This design was run with a modified .lib file in place of the original IHP SG13G2 PDK's. Gate delays, capacitances and power were changed (see the excerpt below), so these are not the results of the original IHP SG13G2. The PDK's .lef, .gds and wire RC files are unchanged.

$ cat src/rtl/rot_pkg.sv
`default_nettype none
// +----------------------------------------------------------------------------+
// | Module : rot_pkg                                                           |
// | Brief  : Shared definitions for the sequential rotate arbiter: FSM state   |
// |          encodings and default datapath geometry.                          |
// | Rev    : 1.0  initial release                                              |
// +----------------------------------------------------------------------------+
package rot_pkg;

  // Default datapath width and its log2 (rotate-amount width).
  localparam int unsigned C_N_DEFAULT      = 8;
  localparam int unsigned C_LOG2_N_DEFAULT = 3;

  // Controller states: waiting for a request, rotating, holding the result.
  typedef enum logic [1:0] {
    IDLE = 2'd0,
    ROT  = 2'd1,
    DONE = 2'd2
  } state_t;

endpackage : rot_pkg
`default_nettype wire

$ cat src/rtl/rot_step.sv
`default_nettype none
// +----------------------------------------------------------------------------+
// | Module : rot_step                                                          |
// | Brief  : One combinational stage of a logarithmic rotator. When enabled,   |
// |          rotates data_i (ascending index) by N >> (stage_i + 1); otherwise |
// |          passes data_i through.                                            |
// | Ports  : data_i  [0:N-1]  operand                                          |
// |          en_i             apply this stage's rotation                      |
// |          stage_i [SW-1:0] stage index 0..LOG2_N-1                          |
// |          data_o  [0:N-1]  result                                           |
// | Rev    : 1.0  initial release                                              |
// +----------------------------------------------------------------------------+
module rot_step #(
  parameter int N      = 8,
  parameter int LOG2_N = 3,
  parameter int SW     = 3
) (
  input  logic [0:N-1]  data_i,
  input  logic          en_i,
  input  logic [SW-1:0] stage_i,
  output logic [0:N-1]  data_o
);

  // All candidate rotations, one per stage; each is pure wiring.
  // out[i] = in[(i - amt) mod N] with amt = N >> (j + 1).
  logic [0:N-1] rot_w [LOG2_N];
  logic [0:N-1] sel_w;

  for (genvar j = 0; j < LOG2_N; j++) begin : g_stage
    for (genvar i = 0; i < N; i++) begin : g_bit
      assign rot_w[j][i] = data_i[(i + N - (N >> (j + 1))) % N];
    end
  end

  always_comb begin
    sel_w = data_i;
    for (int j = 0; j < LOG2_N; j++) begin
      if (stage_i == SW'(j)) begin
        sel_w = rot_w[j];
      end
    end
    data_o = en_i ? sel_w : data_i;
  end

endmodule : rot_step
`default_nettype wire

$ cat src/rtl/rot_seq_arb.sv
`default_nettype none
// +----------------------------------------------------------------------------+
// | Module : rot_seq_arb                                                       |
// | Brief  : Two-requester round-robin arbiter in front of a time-shared       |
// |          rotator. An accepted operand is rotated by k over LOG2_N cycles   |
// |          (one binary-weighted stage per cycle) and the result is held      |
// |          until the consumer takes it.                                      |
// | Ports  : clk, rst (async, active high)                                     |
// |          reqX_valid/reqX_ready/reqX_bits[0:N-1]/reqX_k[0:LOG2_N-1], X=0,1  |
// |          out_valid/out_ready/out_bits[0:N-1]/out_id                        |
// | Rev    : 1.0  initial release                                              |
// +----------------------------------------------------------------------------+
module rot_seq_arb
  import rot_pkg::*;
#(
  parameter int N      = C_N_DEFAULT,
  parameter int LOG2_N = C_LOG2_N_DEFAULT
) (
  input  logic            clk,
  input  logic            rst,
  input  logic            req0_valid,
  output logic            req0_ready,
  input  logic [0:N-1]    req0_bits,
  input  logic [0:LOG2_N-1] req0_k,
  input  logic            req1_valid,
  output logic            req1_ready,
  input  logic [0:N-1]    req1_bits,
  input  logic [0:LOG2_N-1] req1_k,
  output logic            out_valid,
  input  logic            out_ready,
  output logic [0:N-1]    out_bits,
  output logic            out_id
);

  // Stage counter width: enough for 0..LOG2_N-1 plus one spare bit.
  localparam int SW = $clog2(LOG2_N) + 1;

  state_t            state_q, state_d;
  logic [SW-1:0]     stage_q, stage_d;
  logic [0:N-1]      data_q, data_d;
  logic [0:LOG2_N-1] k_q, k_d;
  logic              id_q, id_d;
  logic              last_q, last_d;
  logic [0:N-1]      out_bits_q, out_bits_d;
  logic              out_id_q, out_id_d;

  logic [0:N-1]      step_w;
  logic              grant_w;
  logic              any_valid_w;
  logic              ready0_w, ready1_w;
  logic              last_stage_w;

  // k_q is shifted towards index 0 each stage, so k_q[0] is always the
  // enable bit for the stage currently being applied.
  rot_step #(
    .N      (N),
    .LOG2_N (LOG2_N),
    .SW     (SW)
  ) u_step (
    .data_i  (data_q),
    .en_i    (k_q[0]),
    .stage_i (stage_q),
    .data_o  (step_w)
  );

  // Round robin: with both requesting, favour the one not granted last.
  assign any_valid_w  = req0_valid | req1_valid;
  assign grant_w      = (req0_valid && req1_valid) ? ~last_q : req1_valid;
  assign last_stage_w = (stage_q == SW'(LOG2_N - 1));

  always_comb begin
    state_d    = state_q;
    stage_d    = stage_q;
    data_d     = data_q;
    k_d        = k_q;
    id_d       = id_q;
    last_d     = last_q;
    out_bits_d = out_bits_q;
    out_id_d   = out_id_q;
    ready0_w   = 1'b0;
    ready1_w   = 1'b0;

    case (state_q)
      IDLE: begin
        if (any_valid_w) begin
          ready0_w = ~grant_w;
          ready1_w = grant_w;
          data_d   = grant_w ? req1_bits : req0_bits;
          k_d      = grant_w ? req1_k : req0_k;
          id_d     = grant_w;
          last_d   = grant_w;
          stage_d  = '0;
          state_d  = ROT;
        end
      end
      ROT: begin
        data_d = step_w;
        k_d    = k_q << 1;
        if (last_stage_w) begin
          stage_d    = '0;
          out_bits_d = step_w;
          out_id_d   = id_q;
          state_d    = DONE;
        end else begin
          stage_d = stage_q + SW'(1);
        end
      end
      DONE: begin
        if (out_ready) begin
          state_d = IDLE;
        end
      end
      default: begin
        state_d = IDLE;
        stage_d = '0;
      end
    endcase
  end

  always_ff @(posedge clk or posedge rst) begin
    if (rst) begin
      state_q    <= IDLE;
      stage_q    <= '0;
      data_q     <= '0;
      k_q        <= '0;
      id_q       <= 1'b0;
      last_q     <= 1'b1;
      out_bits_q <= '0;
      out_id_q   <= 1'b0;
    end else begin
      state_q    <= state_d;
      stage_q    <= stage_d;
      data_q     <= data_d;
      k_q        <= k_d;
      id_q       <= id_d;
      last_q     <= last_d;
      out_bits_q <= out_bits_d;
      out_id_q   <= out_id_d;
    end
  end

  // The state register already reads IDLE during reset, so readies are
  // additionally masked by rst to keep them low while it is asserted.
  assign req0_ready = ready0_w & ~rst;
  assign req1_ready = ready1_w & ~rst;
  assign out_valid  = (state_q == DONE);
  assign out_bits   = out_bits_q;
  assign out_id     = out_id_q;

endmodule : rot_seq_arb
`default_nettype wire

$ cat config.mk
export PLATFORM = ihp-sg13g2
export DESIGN_NAME = rot_seq_arb
export DESIGN_NICKNAME = d
export VERILOG_FILES = /design/src/rtl/rot_pkg.sv /design/src/rtl/rot_step.sv /design/src/rtl/rot_seq_arb.sv
export SDC_FILE = /design/constraint.sdc
export NUM_CORES = 1
export LEC_CHECK = 0
export BUFFER_PORTS_ARGS = -buffer_cell sg13g2_buf_2
export CORE_MARGIN = 17
export CORE_UTILIZATION = 35
export CTS_CLUSTER_DIAMETER = 100
export CTS_CLUSTER_SIZE = 8
export DETAILED_ROUTE_END_ITERATION = 10
export GPL_TIMING_DRIVEN = 1
export LIB_FILES = /design/modified/sg13g2_stdcell_typ_1p20V_25C.lib
export MAX_ROUTING_LAYER = Metal4
export PLACE_DENSITY = 0.51
export SLEW_MARGIN = 20
export SYNTH_ARGS = -nofsm -noshare
export SYNTH_HDL_FRONTEND = slang
export SYNTH_SLANG_ARGS = --single-unit
$ cat constraint.sdc
create_clock -name clk -period 1.7 [get_ports clk]
set_input_delay 0.255 -clock clk [delete_from_list [all_inputs] [get_ports clk]]
set_output_delay 0.255 -clock clk [all_outputs]
set_load 0.01 [all_outputs]
$ cat ihp-sg13g2_excerpts/config.mk
# Some lines of ihp-sg13g2/config.mk
# A value set with ?= is a default, which the design's own settings replace.
export DONT_USE_CELLS += \
sg13g2_lgcp_1 \
sg13g2_sighold \
sg13g2_slgcp_1 \
sg13g2_dfrbp_2
export CORE_MARGIN ?= 17.5
export PLACE_DENSITY ?= 0.65
export MIN_ROUTING_LAYER    ?= Metal2
export MAX_ROUTING_LAYER    ?= Metal5
$ cat ihp-sg13g2_excerpts/tech.lef
# Some lines of ihp-sg13g2/lef/sg13g2_tech.lef
LAYER Metal1
  TYPE ROUTING ;
  DIRECTION HORIZONTAL ;
  PITCH 0.42 ;
  WIDTH 0.16 ;
END Metal1
LAYER Metal2
  TYPE ROUTING ;
  DIRECTION VERTICAL ;
  PITCH 0.48 ;
  WIDTH 0.20 ;
END Metal2
LAYER Metal3
  TYPE ROUTING ;
  DIRECTION HORIZONTAL ;
  PITCH 0.42 ;
  WIDTH 0.20 ;
END Metal3
LAYER Metal4
  TYPE ROUTING ;
  DIRECTION VERTICAL ;
  PITCH 0.48 ;
  WIDTH 0.20 ;
END Metal4
LAYER Metal5
  TYPE ROUTING ;
  DIRECTION HORIZONTAL ;
  PITCH 0.42 ;
  WIDTH 0.20 ;
END Metal5
# Some lines of ihp-sg13g2/lef/sg13g2_stdcell.lef
SITE CoreSite
  CLASS CORE ;
  SIZE 0.48 BY 3.78 ;
END CoreSite
$ cat ihp-sg13g2_excerpts/setRC.tcl
# Some lines of ihp-sg13g2/setRC.tcl
# Resistance in kohm and capacitance in pF, per um of wire. Final timing uses extracted values instead.
set_layer_rc -layer Metal2 -resistance 2.53519E-03 -capacitance 1.69121E-04
set_layer_rc -layer Metal3 -resistance 1.54329E-03 -capacitance 1.82832E-04
set_layer_rc -layer Metal4 -resistance 6.31424E-04 -capacitance 1.66454E-04
set_layer_rc -layer Metal5 -resistance 6.84051E-04 -capacitance 8.57431E-05
set_wire_rc -signal -resistance 2.07259E-03 -capacitance 1.73072E-04
set_wire_rc -clock -resistance 2.48603E-03 -capacitance 1.44812E-04
$ cat ihp-sg13g2_excerpts/modified/cells.lib
/* modified .lib (not the original values) */
/* Excerpt of the modified library that the flow read. It holds, for a selection of cell families,
   the type with the most instances after synthesis of run 1. It also covers part of the worst setup
   path after synthesis of run 1. Delay tables are given for some arcs of that path, cut to the rows
   and columns near its slews and loads. The other tables are samples, cut to their first index
   points. Other cells, attributes and tables are omitted. */
/* /design/modified/sg13g2_stdcell_typ_1p20V_25C.lib (modified) */
library (sg13g2_stdcell_typ_1p20V_25C) {
  delay_model : table_lookup;
  capacitive_load_unit (1,pf);
  leakage_power_unit : "1pW";
  time_unit : "1ns";
  voltage_unit : "1V";
  input_threshold_pct_fall : 50;
  input_threshold_pct_rise : 50;
  nom_voltage : 1.2;
  output_threshold_pct_fall : 50;
  output_threshold_pct_rise : 50;
  slew_lower_threshold_pct_fall : 20;
  slew_lower_threshold_pct_rise : 20;
  slew_upper_threshold_pct_fall : 80;
  slew_upper_threshold_pct_rise : 80;
  power_lut_template (POWER_7x7ds1) {
    variable_1 : input_transition_time;
    variable_2 : total_output_net_capacitance;
  }
  lu_table_template (TIMING_DELAY_7x7ds1) {
    variable_1 : input_net_transition;
    variable_2 : total_output_net_capacitance;
  }
  power_lut_template (passive_POWER_7x1ds1) {
    variable_1 : input_transition_time;
  }
  cell (sg13g2_a21oi_1) {
    area : 9.072;
    cell_leakage_power : 109.898;
    pin (Y) {
      direction : "output";
      function : "!((A1*A2)+B1)";
      max_capacitance : 0.3;
      timing () {
        related_pin : "A1";
        timing_sense : negative_unate;
        timing_type : combinational;
        cell_rise (TIMING_DELAY_7x7ds1) {
          index_1 ("0.0186, 0.0966, 0.174");
          index_2 ("0.001, 0.0234");
          values ( \
            "0.0684889, 0.260906", \
            "0.106066, 0.308297", \
            "0.126635, 0.34814" \
          );
        }
      }
      internal_power () {
        related_pin : "B1";
        rise_power (POWER_7x7ds1) {
          index_1 ("0.0186, 0.0966");
          index_2 ("0.001, 0.0234, 0.039");
          values ( \
            "0.00372608, 0.00446951, 0.00440093", \
            "0.00362731, 0.00405602, 0.00413582" \
          );
        }
      }
    }
    pin (A1) {
      direction : "input";
      capacitance : 0.00283308;
    }
    pin (A2) {
      direction : "input";
      capacitance : 0.00286652;
    }
    pin (B1) {
      direction : "input";
      capacitance : 0.00270559;
    }
  }
  cell (sg13g2_and3_1) {
    area : 12.7008;
    cell_leakage_power : 196.527;
    pin (X) {
      direction : "output";
      function : "(A*B*C)";
      max_capacitance : 0.3;
      timing () {
        related_pin : "C";
        timing_sense : positive_unate;
        timing_type : combinational;
        cell_rise (TIMING_DELAY_7x7ds1) {
          index_1 ("0.0186, 0.0966, 0.174, 0.3294");
          index_2 ("0.001, 0.0234");
          values ( \
            "0.205932, 0.356648", \
            "0.264, 0.416022", \
            "0.305558, 0.460496", \
            "0.36896, 0.529874" \
          );
        }
      }
    }
    pin (A) {
      direction : "input";
      capacitance : 0.00344858;
    }
    pin (B) {
      direction : "input";
      capacitance : 0.0034196;
    }
    pin (C) {
      direction : "input";
      capacitance : 0.00343057;
    }
  }
  cell (sg13g2_buf_4) {
    area : 14.5152;
    cell_leakage_power : 408.198;
    pin (X) {
      direction : "output";
      function : "A";
      max_capacitance : 1.2;
      timing () {
        related_pin : "A";
        timing_sense : positive_unate;
        timing_type : combinational;
        cell_fall (TIMING_DELAY_7x7ds1) {
          index_1 ("0.0186, 0.0966, 0.174");
          index_2 ("0.001, 0.0936, 0.156");
          values ( \
            "0.11802, 0.239361, 0.306292", \
            "0.188707, 0.311954, 0.379181", \
            "0.235352, 0.362542, 0.429709" \
          );
        }
      }
    }
    pin (A) {
      direction : "input";
      capacitance : 0.00488684;
    }
  }
  cell (sg13g2_dfrbpq_1) {
    area : 48.9888;
    cell_leakage_power : 816.826;
    pin (Q) {
      direction : "output";
      function : "IQ";
      max_capacitance : 0.3;
      timing () {
        related_pin : "CLK";
        timing_sense : non_unate;
        timing_type : rising_edge;
        cell_rise (TIMING_DELAY_7x7ds1) {
          index_1 ("0.0186, 0.0966");
          index_2 ("0.001, 0.0234, 0.039");
          values ( \
            "0.207895, 0.294669, 0.35228", \
            "0.257864, 0.345404, 0.403168" \
          );
        }
      }
    }
    pin (CLK) {
      direction : "input";
      capacitance : 0.00290816;
      internal_power () {
        rise_power (passive_POWER_7x1ds1) {
          index_1 ("0.0186, 0.0966");
          values ( \
            "0.0183377, 0.0176964" \
          );
        }
      }
    }
    pin (D) {
      direction : "input";
      capacitance : 0.0014906;
    }
    pin (RESET_B) {
      direction : "input";
      capacitance : 0.00534099;
    }
    ff (IQ,IQN) {
      clear : "RESET_B'";
      clocked_on : "CLK";
      next_state : "D";
    }
  }
  cell (sg13g2_inv_1) {
    area : 5.4432;
    cell_leakage_power : 92.6147;
    pin (Y) {
      direction : "output";
      function : "!(A)";
      max_capacitance : 0.3;
      timing () {
        related_pin : "A";
        timing_sense : negative_unate;
        timing_type : combinational;
        cell_rise (TIMING_DELAY_7x7ds1) {
          index_1 ("0.0186, 0.0966");
          index_2 ("0.001, 0.0234, 0.039");
          values ( \
            "0.0261172, 0.107819, 0.162734", \
            "0.0505884, 0.161771, 0.218874" \
          );
        }
      }
    }
    pin (A) {
      direction : "input";
      capacitance : 0.00301082;
    }
  }
  cell (sg13g2_mux2_1) {
    area : 18.144;
    cell_leakage_power : 288.217;
    pin (X) {
      direction : "output";
      function : "(!S*A0)+(S*A1)";
      max_capacitance : 0.3;
      timing () {
        related_pin : "A0";
        timing_sense : positive_unate;
        timing_type : combinational;
        cell_rise (TIMING_DELAY_7x7ds1) {
          index_1 ("0.0186, 0.0966, 0.174");
          index_2 ("0.001, 0.0234, 0.039");
          values ( \
            "0.0824283, 0.156109, 0.202423", \
            "0.119481, 0.193509, 0.239924", \
            "0.144695, 0.219655, 0.266219" \
          );
        }
      }
      internal_power () {
        related_pin : "S";
        rise_power (POWER_7x7ds1) {
          index_1 ("0.0186, 0.0966");
          index_2 ("0.001, 0.0234");
          values ( \
            "0.0114367, 0.0119163", \
            "0.0113216, 0.0117769" \
          );
        }
      }
    }
    pin (A0) {
      direction : "input";
      capacitance : 0.00319763;
    }
    pin (A1) {
      direction : "input";
      capacitance : 0.0033173;
    }
    pin (S) {
      direction : "input";
      capacitance : 0.00580786;
    }
  }
  cell (sg13g2_nand2_1) {
    area : 7.2576;
    cell_leakage_power : 96.6823;
    pin (Y) {
      direction : "output";
      function : "!(A*B)";
      max_capacitance : 0.3;
      timing () {
        related_pin : "A";
        timing_sense : negative_unate;
        timing_type : combinational;
        cell_rise (TIMING_DELAY_7x7ds1) {
          index_1 ("0.0186, 0.0966");
          index_2 ("0.001, 0.0234, 0.039");
          values ( \
            "0.0408924, 0.156349, 0.234173", \
            "0.0786701, 0.233123, 0.313724" \
          );
        }
      }
    }
    pin (A) {
      direction : "input";
      capacitance : 0.00349198;
    }
    pin (B) {
      direction : "input";
      capacitance : 0.00360353;
    }
  }
  cell (sg13g2_nor2_1) {
    area : 7.2576;
    cell_leakage_power : 111.947;
    pin (Y) {
      direction : "output";
      function : "!(A+B)";
      max_capacitance : 0.3;
    }
    pin (A) {
      direction : "input";
      capacitance : 0.00301027;
    }
    pin (B) {
      direction : "input";
      capacitance : 0.00288987;
    }
  }
  cell (sg13g2_nor2_2) {
    area : 10.8864;
    pin (Y) {
      direction : "output";
      function : "!(A+B)";
      max_capacitance : 0.3;
      timing () {
        related_pin : "A";
        timing_sense : negative_unate;
        timing_type : combinational;
        cell_rise (TIMING_DELAY_7x7ds1) {
          index_1 ("0.0186, 0.0966, 0.174");
          index_2 ("0.001, 0.0234");
          values ( \
            "0.0579101, 0.156118", \
            "0.0922103, 0.20124", \
            "0.109648, 0.236273" \
          );
        }
      }
    }
    pin (A) {
      direction : "input";
      capacitance : 0.00574529;
    }
    pin (B) {
      direction : "input";
      capacitance : 0.00554828;
    }
  }
  cell (sg13g2_nor3_1) {
    area : 9.072;
    pin (Y) {
      direction : "output";
      function : "!(A+B+C)";
      max_capacitance : 0.3;
      timing () {
        related_pin : "A";
        timing_sense : negative_unate;
        timing_type : combinational;
        cell_fall (TIMING_DELAY_7x7ds1) {
          index_1 ("0.0966, 0.174, 0.3294");
          index_2 ("0.001, 0.0234");
          values ( \
            "0.0867384, 0.184739", \
            "0.113898, 0.237824", \
            "0.151179, 0.318537" \
          );
        }
      }
    }
    pin (A) {
      direction : "input";
      capacitance : 0.00298087;
    }
    pin (B) {
      direction : "input";
      capacitance : 0.00299204;
    }
    pin (C) {
      direction : "input";
      capacitance : 0.00286977;
    }
  }
  cell (sg13g2_o21ai_1) {
    area : 9.072;
    cell_leakage_power : 188.694;
    pin (Y) {
      direction : "output";
      function : "!((A1+A2)*B1)";
      max_capacitance : 0.3;
      timing () {
        related_pin : "A1";
        timing_sense : negative_unate;
        timing_type : combinational;
        cell_rise (TIMING_DELAY_7x7ds1) {
          index_1 ("0.0186, 0.0966, 0.174");
          index_2 ("0.001, 0.0234, 0.039");
          values ( \
            "0.127667, 0.427128, 0.632179", \
            "0.182115, 0.489021, 0.694614", \
            "0.217518, 0.541991, 0.748336" \
          );
        }
      }
    }
    pin (A1) {
      direction : "input";
      capacitance : 0.0034727;
    }
    pin (A2) {
      direction : "input";
      capacitance : 0.00344082;
    }
    pin (B1) {
      direction : "input";
      capacitance : 0.00330592;
    }
  }
  cell (sg13g2_or2_1) {
    area : 9.072;
    cell_leakage_power : 99.9586;
    pin (X) {
      direction : "output";
      function : "(A+B)";
      max_capacitance : 0.3;
      timing () {
        related_pin : "B";
        timing_sense : positive_unate;
        timing_type : combinational;
        cell_fall (TIMING_DELAY_7x7ds1) {
          index_1 ("0.0186, 0.0966");
          index_2 ("0.001, 0.0234, 0.039");
          values ( \
            "0.174613, 0.306114, 0.378902", \
            "0.239493, 0.372751, 0.446198" \
          );
        }
      }
    }
    pin (A) {
      direction : "input";
      capacitance : 0.00286375;
    }
    pin (B) {
      direction : "input";
      capacitance : 0.00266466;
    }
  }
}
The following results are with the modified .lib, not the original.
-- Yosys cells after proc, flatten, opt, wreduce, memory -nomap -nowiden
Cells that the tools add are included.
- register bits: 27
- word-level logic and storage cells: 54
- memory bits (writable): 0
- memory bits (read-only): 0
- latch bits: 0
- bits of input ports: 27
- memories kept: 0
- add/sub/neg operators: 1
- divide/modulo/power cells: 0
- reductions and logical operators: 9
- bitwise gates (word level): 7
- order comparisons: 0
- multiplexer cells: 22
- equality and inequality tests: 7
- multipliers: 0
- shift operators: 0
- operator list (cell ; number):
    $mux 8 ; 6
    $pmux 8 s2 ; 1
    $mux 3 ; 4
    $pmux 3 s3 ; 1
    $reduce_and 2->1 ; 4
    $mux 2 ; 3
    $pmux 2 s3 ; 1
    $pmux 3 s2 ; 1
    $mux 1 ; 5
    $ne 2x2->1 const B ; 2
    $not 1->1 ; 4
    $add 3x1->3 const B ; 1
    $eq 3x1->1 const B ; 1
    $eq 3x2->1 const B ; 1
    $logic_not 3->1 ; 1
    $reduce_and 3->1 ; 1
    $and 1x1->1 ; 2
    $eq 2x1->1 const B ; 1
    $eq 2x2->1 const B ; 1
    $logic_not 2->1 ; 1
    $ne 2x1->1 const B ; 1
    $reduce_bool 2->1 ; 1
    $logic_and 1x1->1 ; 1
    $or 1x1->1 ; 1

-- Logic depth before layout (Yosys ltp)
Gate-level depths: netlist of run 1.
- depth in word-level cells: 6
- mapped depth: 7
- gate-level depth less buffers: 5

-- By module
From an unflattened synthesis of run 1, not the netlist that was laid out.
- cells, all modules: 178
- area, all modules: 2908.1 µm²
- modules (own cells, without submodules) (module ; instances ; sequential area each (µm²) ; cells each ; area an instance (µm²)):
    rot_seq_arb ; 1 ; 1322.7 ; 124 ; 2365.6
    rot_step ; 1 ; 0.0 ; 54 ; 542.5

-- Worst setup path before layout of run 1
No wires, ideal clock.
- kind: register to output
- start: reg state_q[0]
- end: out req0_ready
- buffers on the path: 1
- arrival time: 1429 ps
- data required time: 1445 ps
- stages on the path, launching flop included: 6
- slack: 16 ps
- path through: dfrbpq_1 -> nor3_1 -> or2_1 -> buf_4 -> nor2_2 -> and3_1
- cells in the longest elaborated chain, start to end: 3
- ends and longest elaborated chain (item ; line ; RTL):
    start: declaration ; rot_seq_arb.sv:38 ; state_t state_q, state_d;
    start signal: assignment ; rot_seq_arb.sv:131 ; state_q <= state_d;
    $logic_not 2->1 ; rot_seq_arb.sv:83 ; case (state_q)
    $mux 1 ; rot_seq_arb.sv:83 ;
    $and 1x1->1 ; rot_seq_arb.sv:144 ; assign req0_ready = ready0_w & ~rst;
    end: declaration ; rot_seq_arb.sv:22 ; output logic req0_ready,
No other way between the ends.

-- Worst setup path after layout of run 1
- start: reg last_q
- end: out req0_ready
- cells in the longest elaborated chain, start to end: 6
- ends and longest elaborated chain (item ; line ; RTL):
    start: declaration ; rot_seq_arb.sv:43 ; logic last_q, last_d;
    start signal: assignment ; rot_seq_arb.sv:136 ; last_q <= last_d;
    $not 1->1 ; rot_seq_arb.sv:68 ; assign grant_w = (req0_valid && req1_valid) ? ~last_q : req1_valid;
    $mux 1 ; rot_seq_arb.sv:68 ;
    $not 1->1 ; rot_seq_arb.sv:86 ; ready0_w = ~grant_w;
    $mux 1 ; rot_seq_arb.sv:85 ; if (any_valid_w) begin
    $mux 1 ; rot_seq_arb.sv:83 ;
    $and 1x1->1 ; rot_seq_arb.sv:144 ;
No other way between the ends.

-- The excerpt's cells in the synthesized netlist of run 1
- instances and area (cell ; number ; area (µm²)):
    dfrbpq_1 ; 27 ; 1322.7
    a21oi_1 ; 19 ; 172.4
    nand2_1 ; 16 ; 116.1
    mux2_1 ; 15 ; 272.2
    inv_1 ; 12 ; 65.3
    o21ai_1 ; 11 ; 99.8
    nor2_1 ; 10 ; 72.6
    buf_4 ; 4 ; 58.1
    or2_1 ; 3 ; 27.2
    and3_1 ; 2 ; 25.4
    nor3_1 ; 2 ; 18.1
    nor2_2 ; 1 ; 10.9
    other types (17) ; 55 ; 734.4
    total ; 177 ; 2995.2

-- Worst setup path after synthesis of run 1, arc by arc
No wires, ideal clock.
- kind: register to output
- launch clock arrival: 0.0000 ns
- arc by arc (cell ; timing arc ; edge in and out ; slew at the input (ns) ; load (pF) ; cell delay (ns)):
    dfrbpq_1 ; CLK to Q ; rise to rise ; 0.0000 ; 0.0325 ; 0.3160
    nor3_1 ; A to Y ; rise to fall ; 0.1854 ; 0.0026 ; 0.1257
    or2_1 ; B to X ; fall to fall ; 0.0810 ; 0.0047 ; 0.2484
    buf_4 ; A to X ; fall to fall ; 0.0688 ; 0.0284 ; 0.1998
    nor2_2 ; A to Y ; fall to rise ; 0.0713 ; 0.0212 ; 0.1763
    and3_1 ; C to X ; rise to rise ; 0.1647 ; 0.0100 ; 0.3627
- arrival time: 1.4288 ns
- data required time: 1.4450 ns
- slack: 0.0162 ns

The following results are with the modified .lib, not the original.
==> reports/results.ini, run 1 <==
[clocking]
htree_num_levels=2
clk_path_buf_depth=2
clk_latency_ns=0.43
hold_buffers=0
cts-root-buf=buf_4
path_clk_slew_ns=0.10
cts_tree=built
clock_sinks=27
cts_buffers=5

[floorplan]
io_pins=39
dieWidth_um=127
taps=0
die_h_um=127
fp-row-count=23
die_area_um2=16000
core_um2=8010
start_util_pct=37.4

[outcome]
violations=setup timing
outcome=complete, but fails checks

[routing]
postRouteAntennaNets=0
wl_metal4_um=139
route.detailed.drc=0
wl_per_cell_um=25.5
vias=1621
routed_wl_um=6980
detail_route.iter0.violations=86
wl_metal3_um=3040
dr.pass1.iters=4
routed_via_density=5.92
routed.top_layer=Metal4
drt-metal2-wl_um=3800

[setup_path]
cpMaxStageDelayCell=buf_4
crit_chain=o21ai_1 -> buf_4 -> and3_1 -> buf_2
crit_type=flop to output port
startpoint_type=flop
path_delay_family=buffers and inverters
cp_num_buf_inv=2
cp.arrival_ns=1.77
cpPeakStageDelay_ns=0.33
crit_path_end_kind=output port
cp_max_fo=2
crit_required_ns=1.44

[placement]
numPortBuffers=38
detailedPlace.worstSlack_ns=-0.196
gp_congestion=0.743
place_hpwl_um=5310

[synthesis]
synth-seq-area-share_pct=44.2
synth_cell_types=29
netlist_instances=177
synth_warnings=1
synth_mux_area_share_pct=13.8
synth_compound_area_share_pct=16.9
synth-simple-area-share_pct=17.0
synth_comb_area_leader=simple AND/OR/NAND/NOR gates
synth_xor_area_share_pct=0
synth_nets=204
synthesis.area_um2=3000
syn_avg_cell_area_um2=16.9
ys_ff_latch=27

[sta]
finClkSkew_ns=0.00626
setup_ws_ns=-0.321
finalCriticalPeriod_ns=2.02
period_share_pct=119
setup_viol=26
hold_viol_final=0
drv_fanout=0
fin_setup_tns_ns=-3.33
slew_headroom_pct=81.4
worstMarginPinSlew_ns=0.466
drv_slew=0
max_freq_ghz=0.495
rsz0062_at_grt=true

[cells_and_area]
drive_gt1_share_pct=35.8
layout_common_cells=buf_2 (49), buf_1 (38), dfrbpq_1 (21)
nNetsFinal=302
diodes=0
final_common_cell=buf_2
final_util_pct=49.7
area_delta_synth_final_pct=33.0

[pwr]
leakagePower_nw=393
power_density_nw_per_um2=1160
ir_worst_vdd_uv=8540

[global_route]
globalRouteOverflowTotal=0
grt_max_degree=9
track_usage_pct=8.29
grt_pass1_vias=1682
antenna_found_initial=0
grt_pass1_wl_um=10500

[hold_path]
worstHoldPathType=input pin to flop

[flow_run]
cap_violations=0

==> worst min-delay path: cells and delay by family <==
kind          cells  cell delay [ns]
simple gates      2             0.22
buf+inv           1             0.10
==> power breakdown <==
group | internal (mW) | switching [mW] | total [mW]
Combinational | 1.19 | 0.808 | 2.00
Sequential | 2.13 | 0.187 | 2.31
Clock | 0.137 | 0.153 | 0.290
==> flip-flops by register name (all words and copies together) (netlist names) <==
signal and count:
k_q 3, id_q 1, out_id 1, last_q 1
state_q 2, data_q 8, stage_q 3, out_bits 8
==> area by class of cell <==
cell class | instances | area [um^2]
fillers | 482 | 4030
multi-input cells | 128 | 1490
flip-flops and latches | 27 | 1330
repair buffers | 100 | 1010
inverters | 13 | 76.2
clock buffers | 5 | 72.6
clock inverters | 1 | 5.44
==> cells by family (layout without fill, tap and decap cells) <==
family                 after synthesis  count (layout)
AOI/OAI and AO/OA                   49              49
and+or+nand+nor                     57              57
DFF                                 27              27
muxes                               22              22
buffers and inverters               22             119
==> timing repair <==
| action | 4_1_cts | 5_1_grt |
|---|---|---|
| endpoints found under the hold margin | 0 | 0 |
| setup buffers | 7 | 14 |
| gates resized for setup | 20 | 25 |
| endpoints found under the setup margin | 22 | 30 |
| pin swaps | 10 | 3 |
| cloned | 0 | 0 |
==> final timing paths <==
kind | start | to | slack, ns | cells after the start
worst max-delay path | last_q | req0_ready | -0.32 | 4
worst min-delay path | out_ready | state_q[1] | 0.19 | 3
worst max register to register | last_q | data_q[4] | -0.26 | 6
worst min register to register | out_bits[1] | out_bits[1] | 0.43 | 1
max in group asynchronous | rst | k_q[2] | 0.72 | 4
min in group asynchronous | rst | data_q[4] | 0.28 | 2
==> per-layer routing <==
metal	vias to the layer above	GRT usage [%]
Metal1	844	-
Metal2	741	14.6
Metal3	36	9.66
Metal4	0	0.148
Metal5	-	-
==> per-stage QoR <==
stage	instance area [um^2]	power (mW)	hold slack, ns	instances
3_3_place_gp	3510	3.89	0.392	248
4_1_cts	3750	4.33	0.191	261
5_1_grt	3980	4.83	0.221	274
2_1_floorplan	3000	3.41	0.380	177
6_report	3980	4.60	0.189	274
3_5_place_dp	3510	3.91	0.393	248
==> synth_stat cells (all sizes together) <==
cell type  count  area (um^2)
a21oi         20          187
a221oi         7          102
a22oi         11          119
and2           1         9.07
and3           2         25.4
buf            9          169
dfrbpq        27         1320
inv           13         76.2
mux2          22          412
nand2         16          116
nand2b         7         74.4
nand3          2         18.1
nand3b         3         38.1
nand4          1         10.9
nor2          11         83.5
nor2b          8         76.2
nor3           2         18.1
nor4           1         10.9
o21ai         11         99.8
or2            3         27.2
(Power assumes the default switching activity.)
==> inputs of run 2 (changes only) <==
- PLACE_DENSITY: 0.51 -> 0.52
- SYNTH_HIERARCHICAL: default -> 1
The following results are with the modified .lib, not the original.
==> run 2 against run 1 <==
  * Total power rose by 2.5%
  * Clock skew up 0.0036 ns
  * Area after synthesis fell by 2.9%
  * Global-route usage increased by 0.45 points
  * Worst setup slack improved by 0.089 ns
  * Synthesized cell count is 0.56% higher
  * Worst hold slack gained 0.010 ns
  * Sequential share of layout area about the same
  * The flow still finishes with violations (setup timing)
  * Combinational power rose by 4%
  * Routed wire length down 1.9%
  * Flip-flop and latch count did not move
  * Sequential power barely moved
==> reports/results.ini, run 2 <==
[cells_and_area]
area_delta_synth_final_pct=36.6
design_area_um2=3970
nNetsFinal=302
diodes=0
n_fill_cell=463
layout_common_cells=buf_2 (49), buf_1 (41), o21ai_1 (24), dfrbpq_1 (24), mux2_1 (13)
final_common_cell=buf_2
drive_gt1_share_pct=31.5

[sta]
slew_headroom_pct=83.2
worstMarginPinSlew_ns=0.421
max_freq_ghz=0.518
rsz0062_at_grt=true
whs_ns=0.199
hold_viol_final=0
finClkSkew_ns=0.00990
setup_ws_ns=-0.232
period_share_pct=114
setup_viol=19
drv_fanout=0
finalCriticalPeriod_ns=1.93
drv_slew=0

[setup_path]
startpoint_type=flop
crit_top_cell=nor3_2
cp_num_buf_inv=1
crit_type=flop to output port
cp_max_fo=4
crit_chain=nor3_2 -> or2_1 -> nand2b_2 -> nor3_2 -> buf_2
path_delay_family=simple AND/OR/NAND/NOR gates
crit_path_end_kind=output port
crit_required_ns=1.44
cp.arrival_ns=1.68
cpPeakStageDelay_ns=0.32
cpMaxStageDelayCell=dfrbpq_2

[routing]
routed_wl_um=6850
postRouteAntennaNets=0
vias=1650
wl_per_cell_um=24.8
dr.pass1.iters=4
detail_route.iter0.violations=94
route.detailed.drc=0
routed_via_density=5.98

[placement]
place_hpwl_um=5460
numPortBuffers=38
gp_congestion=0.678
dpl-instance-area_um2=3590
detailedPlace.worstSlack_ns=-0.268

[synthesis]
synthesis.area_um2=2910
synth.top_cell.area_share_pct=45.5
synth-seq-area-share_pct=45.5
synth_cell_types=27
synthTopCellsByCount=dfrbpq_1 (27), o21ai_1 (24), mux2_1 (13), nand2_1 (13), nand2b_1 (12)
ys_ff_latch=27
synth_warnings=4
synth_area_leaders=dfrbpq_1 (45%), mux2_1 (8.1%), o21ai_1 (7.5%), and3_1 (4.4%), a221oi_1 (4.0%)
yosysTopAreaCell=dfrbpq_1
synth_mux_area_share_pct=8.11
synth_xor_area_share_pct=0.499
netlist_instances=178
syn_avg_cell_area_um2=16.3
synth-simple-area-share_pct=22.8
yosysMostFrequentCell=dfrbpq_1
synth_top_flop_cell=dfrbpq_1
synth_compound_area_share_pct=18.3
synth_comb_area_leader=simple AND/OR/NAND/NOR gates
synth_nets=205

[pwr]
power_density_nw_per_um2=1190
leakagePower_nw=387
ir_worst_vdd_uv=23000
power_mw=4.72

[global_route]
grt_pass1_wl_um=11000
grt_max_degree=9
globalRouteOverflowTotal=0
grt_pass1_vias=1782
track_usage_pct=8.75
antenna_found_initial=0

[clocking]
path_clk_slew_ns=0.10
cts_buffers=5
cts_tree=built
clk_latency_ns=0.43
htree_num_levels=2
clock_sinks=27
clk_path_buf_depth=2
hold_buffers=0
cts-root-buf=buf_4

[floorplan]
die_h_um=125
io_pins=39
core_um2=7890
taps=0
die_area_um2=15700
fp-row-count=23
dieWidth_um=125
start_util_pct=36.9

[hold_path]
worstHoldPathType=input pin to flop

[flow_run]
cap_violations=0

[outcome]
violations=setup timing
outcome=complete, but fails checks

==> run 2: area by class of cell <==
| type | count | area, um^2 | area share, % |
|---|---|---|---|
| Clock inverter | 1 | 5.44 | 0.137 |
| Clock buffer | 7 | 87.1 | 2.19 |
| Inverter | 4 | 23.6 | 0.594 |
| Multi-Input combinational cell | 137 | 1520 | 38.2 |
| Sequential cell | 27 | 1330 | 33.4 |
| Timing Repair Buffer | 100 | 1010 | 25.4 |
==> run 2: worst min-delay path: stages <==
cell and delay [ns]:
buf_2 0.12, a21oi_2 0.10, o21ai_1 0.12
==> run 2: metal layers <==
layer   track usage [%]  vias to the layer above  routed length (um)
Metal4            0.212                        0                 179
Metal1                -                      856                   -
Metal2             15.5                      761                3520
Metal5                -                        -                   0
Metal3             10.1                       33                3140
==> run 2: path summary, 6_finish.rpt <==
kind                             from     endpoint  slack [ns]  depth (start not counted)
max                        state_q[0]   req0_ready       -0.23                          5
min                         req0_k[2]       k_q[2]        0.20                          3
max reg2reg                state_q[0]    data_q[4]       -0.17                          6
min reg2reg                    last_q       last_q        0.43                          1
max in group asynchronous         rst  out_bits[5]        0.68                          3
min in group asynchronous         rst       out_id        0.41                          2
==> run 2: logic make-up (layout without fill, tap and decap cells) <==
logic type / after synthesis / count (layout)
buffers and inverters: 14 / 112
and+or+nand+nor: 71 / 71
DFF: 27 / 27
muxes: 13 / 13
AOI/OAI and AO/OA: 52 / 52
xor gates and xnor gates: 1 / 1
==> run 2: power by group <==
part,internal (mW),switching [mW],total [mW]
sequential,2.16,0.172,2.33
combinational,1.22,0.861,2.08
clock,0.152,0.148,0.300
==> run 2: per-stage QoR <==
stage          instances  utilization [%]   TNS, ns
3_3_place_gp         253             45.5     -2.43
5_1_grt              276             50.4     -5.62
4_1_cts              273             49.6     -3.14
2_1_floorplan        178                -  -0.00571
6_report             276             50.4     -2.21
3_5_place_dp         253             45.5     -3.65
==> run 2: what timing repair did <==
item | CTS | global route
resized for setup | 22 | 10
pin swaps | 15 | 9
setup buffers | 13 | 4
endpoints found under the setup margin | 23 | 30
==> inputs of run 3 (changes only) <==
- CORE_ASPECT_RATIO: default -> 1.5
- CORE_UTILIZATION: 35 -> 40
- PLACE_DENSITY: 0.52 -> 0.58
The following results are with the modified .lib, not the original.
==> run 3 against run 2 <==
  * The run still ends with setup timing unresolved
  * Critical path type is now flop to flop
  * Register-to-register slack worse by 0.12 ns
  * Sequential power about the same
  * Largest cell class unchanged
  * Flip-flop and latch count unchanged
  * Largest power group unchanged
==> reports/results.ini, run 3 (same netlist as run 2, synthesis figures left out) <==
[clocking]
cts_buffers=5
cts_tree=built
clk_latency_ns=0.44
path_clk_slew_ns=0.11
clk_path_buf_depth=2
cts-root-buf=buf_4
htree_num_levels=2
hold_buffers=0
clock_sinks=27

[cells_and_area]
n_fill_cell=412
diodes=0
final_util_pct=54.7
final_cells=274
final_common_cell=buf_2
layout_common_cells=buf_2 (54), buf_1 (40), o21ai_1 (24), dfrbpq_1 (24), mux2_1 (13)
nNetsFinal=300
area_delta_synth_final_pct=32.6
drive_gt1_share_pct=30.3

[global_route]
grt_max_degree=9
grt_pass1_vias=1732
grt_pass1_wl_um=11000
antenna_found_initial=0
track_usage_pct=9.64
globalRouteOverflowTotal=0

[setup_path]
r2r_start=stage_q[0]
path_delay_family=compound AO/OA/AOI/OAI gates
cp_max_fo=7
cp.arrival_ns=2.29
cp-startpoint=stage_q[0]
cp_num_buf_inv=2
cp.depth=6
crit_required_ns=2.00
startpoint_type=flop
cpPeakStageDelay_ns=0.39
r2r_slack_ns=-0.29
reg2regPathDepth=6
endpoint=out_bits[7]
crit_path_end_kind=flop
crit_chain=buf_2 -> or2_1 -> o21ai_1 -> a221oi_1 -> buf_1 -> mux2_1
cpMaxStageDelayCell=a221oi_1
crit_type=flop to flop
rr_endpoint=out_bits[7]

[routing]
dr.pass1.iters=4
route.detailed.drc=0
routed_via_density=6.30
wl_per_cell_um=25.8
detail_route.iter0.violations=123
routed_wl_um=7070
postRouteAntennaNets=0
vias=1726

[floorplan]
dieWidth_um=104
io_pins=39
core_um2=7050
taps=0
fp-row-count=27
start_util_pct=41.2
die_area_um2=14300
die_h_um=138

[pwr]
power_density_nw_per_um2=1210
power_mw=4.65
leakagePower_nw=314
ir_worst_vdd_uv=12100

[placement]
detailedPlace.worstSlack_ns=-0.317
gp_congestion=0.747
dp.cells=251
numPortBuffers=38
place_hpwl_um=5510

[flow_run]
cap_violations=0

[sta]
whs_ns=0.183
setup_ws_ns=-0.291
period_share_pct=117
setup_viol=30
slew_headroom_pct=85.9
finClkSkew_ns=0.0142
finalCriticalPeriod_ns=1.99
max_freq_ghz=0.502
rsz0062_at_grt=true
hold_viol_final=0
drv_slew=0
worstMarginPinSlew_ns=0.352
drv_fanout=0

[outcome]
outcome=complete, but fails checks
violations=setup timing

[hold_path]
worstHoldPathType=input pin to flop

[run 3: changes by cell type in the layout (fill, tap and decap cells not counted), moves of 2 or more]
cell / before / now
buf_8: 12 / 6
a21oi_1: 8 / 10
a21oi_2: 2 / 0
buf_2: 49 / 54
[run 3: final cells by class]
class	instances	area, um^2	share of cell area [%]
inverter	4	21.8	0.565
timing repair buffer	98	907	23.5
clock inverter	1	5.44	0.141
multi-input combinational	137	1510	39.1
clock buffer	7	87.1	2.26
sequential	27	1330	34.4
[run 3: per-stage QoR]
step / setup TNS, ns / instance area, um^2
floorplan: -0.00571 / 2920
global placement: -4.76 / 3540
detailed placement: -5.00 / 3540
CTS: -3.55 / 3780
global route: -8.03 / 3860
finish: -5.10 / 3860
[run 3: timing repair]
action | in CTS | in global routing
pin swaps | 13 | 8
setup buffers | 15 | 3
endpoints found under the setup margin | 28 | 30
gates resized for setup | 17 | 10
[run 3: where the power goes]
| part | internal (mW) | switching [mW] |
|---|---|---|
| sequential | 2.16 | 0.168 |
| clock | 0.152 | 0.152 |
| combinational | 1.13 | 0.885 |
[run 3: worst min-delay path by stage]
stage                  from           to  slack, ns  cells past startpoint
6_report       req0_bits[5]    data_q[5]       0.18                      3
5_1_grt        req0_bits[1]    data_q[1]       0.20                      3
4_1_cts        req0_bits[5]    data_q[5]       0.18                      3
3_5_place_dp         last_q       last_q       0.39                      1
3_3_place_gp    out_bits[1]  out_bits[1]       0.39                      1
2_1_floorplan        last_q       last_q       0.38                      1
[run 3: worst register-to-register path, stage by stage, from the launching register on]
cell      delay [ns]
dfrbpq_2        0.36
buf_2           0.24
or2_1           0.23
o21ai_1         0.21
a221oi_1        0.39
buf_1           0.30
mux2_1          0.12
[run 3: layer usage]
layer	vias to the layer above	GRT usage, %	wire length [um]
Metal4	0	0	316
Metal2	809	19.6	4120
Metal3	61	9.37	2630
Metal5	-	-	0
Metal1	856	-	-
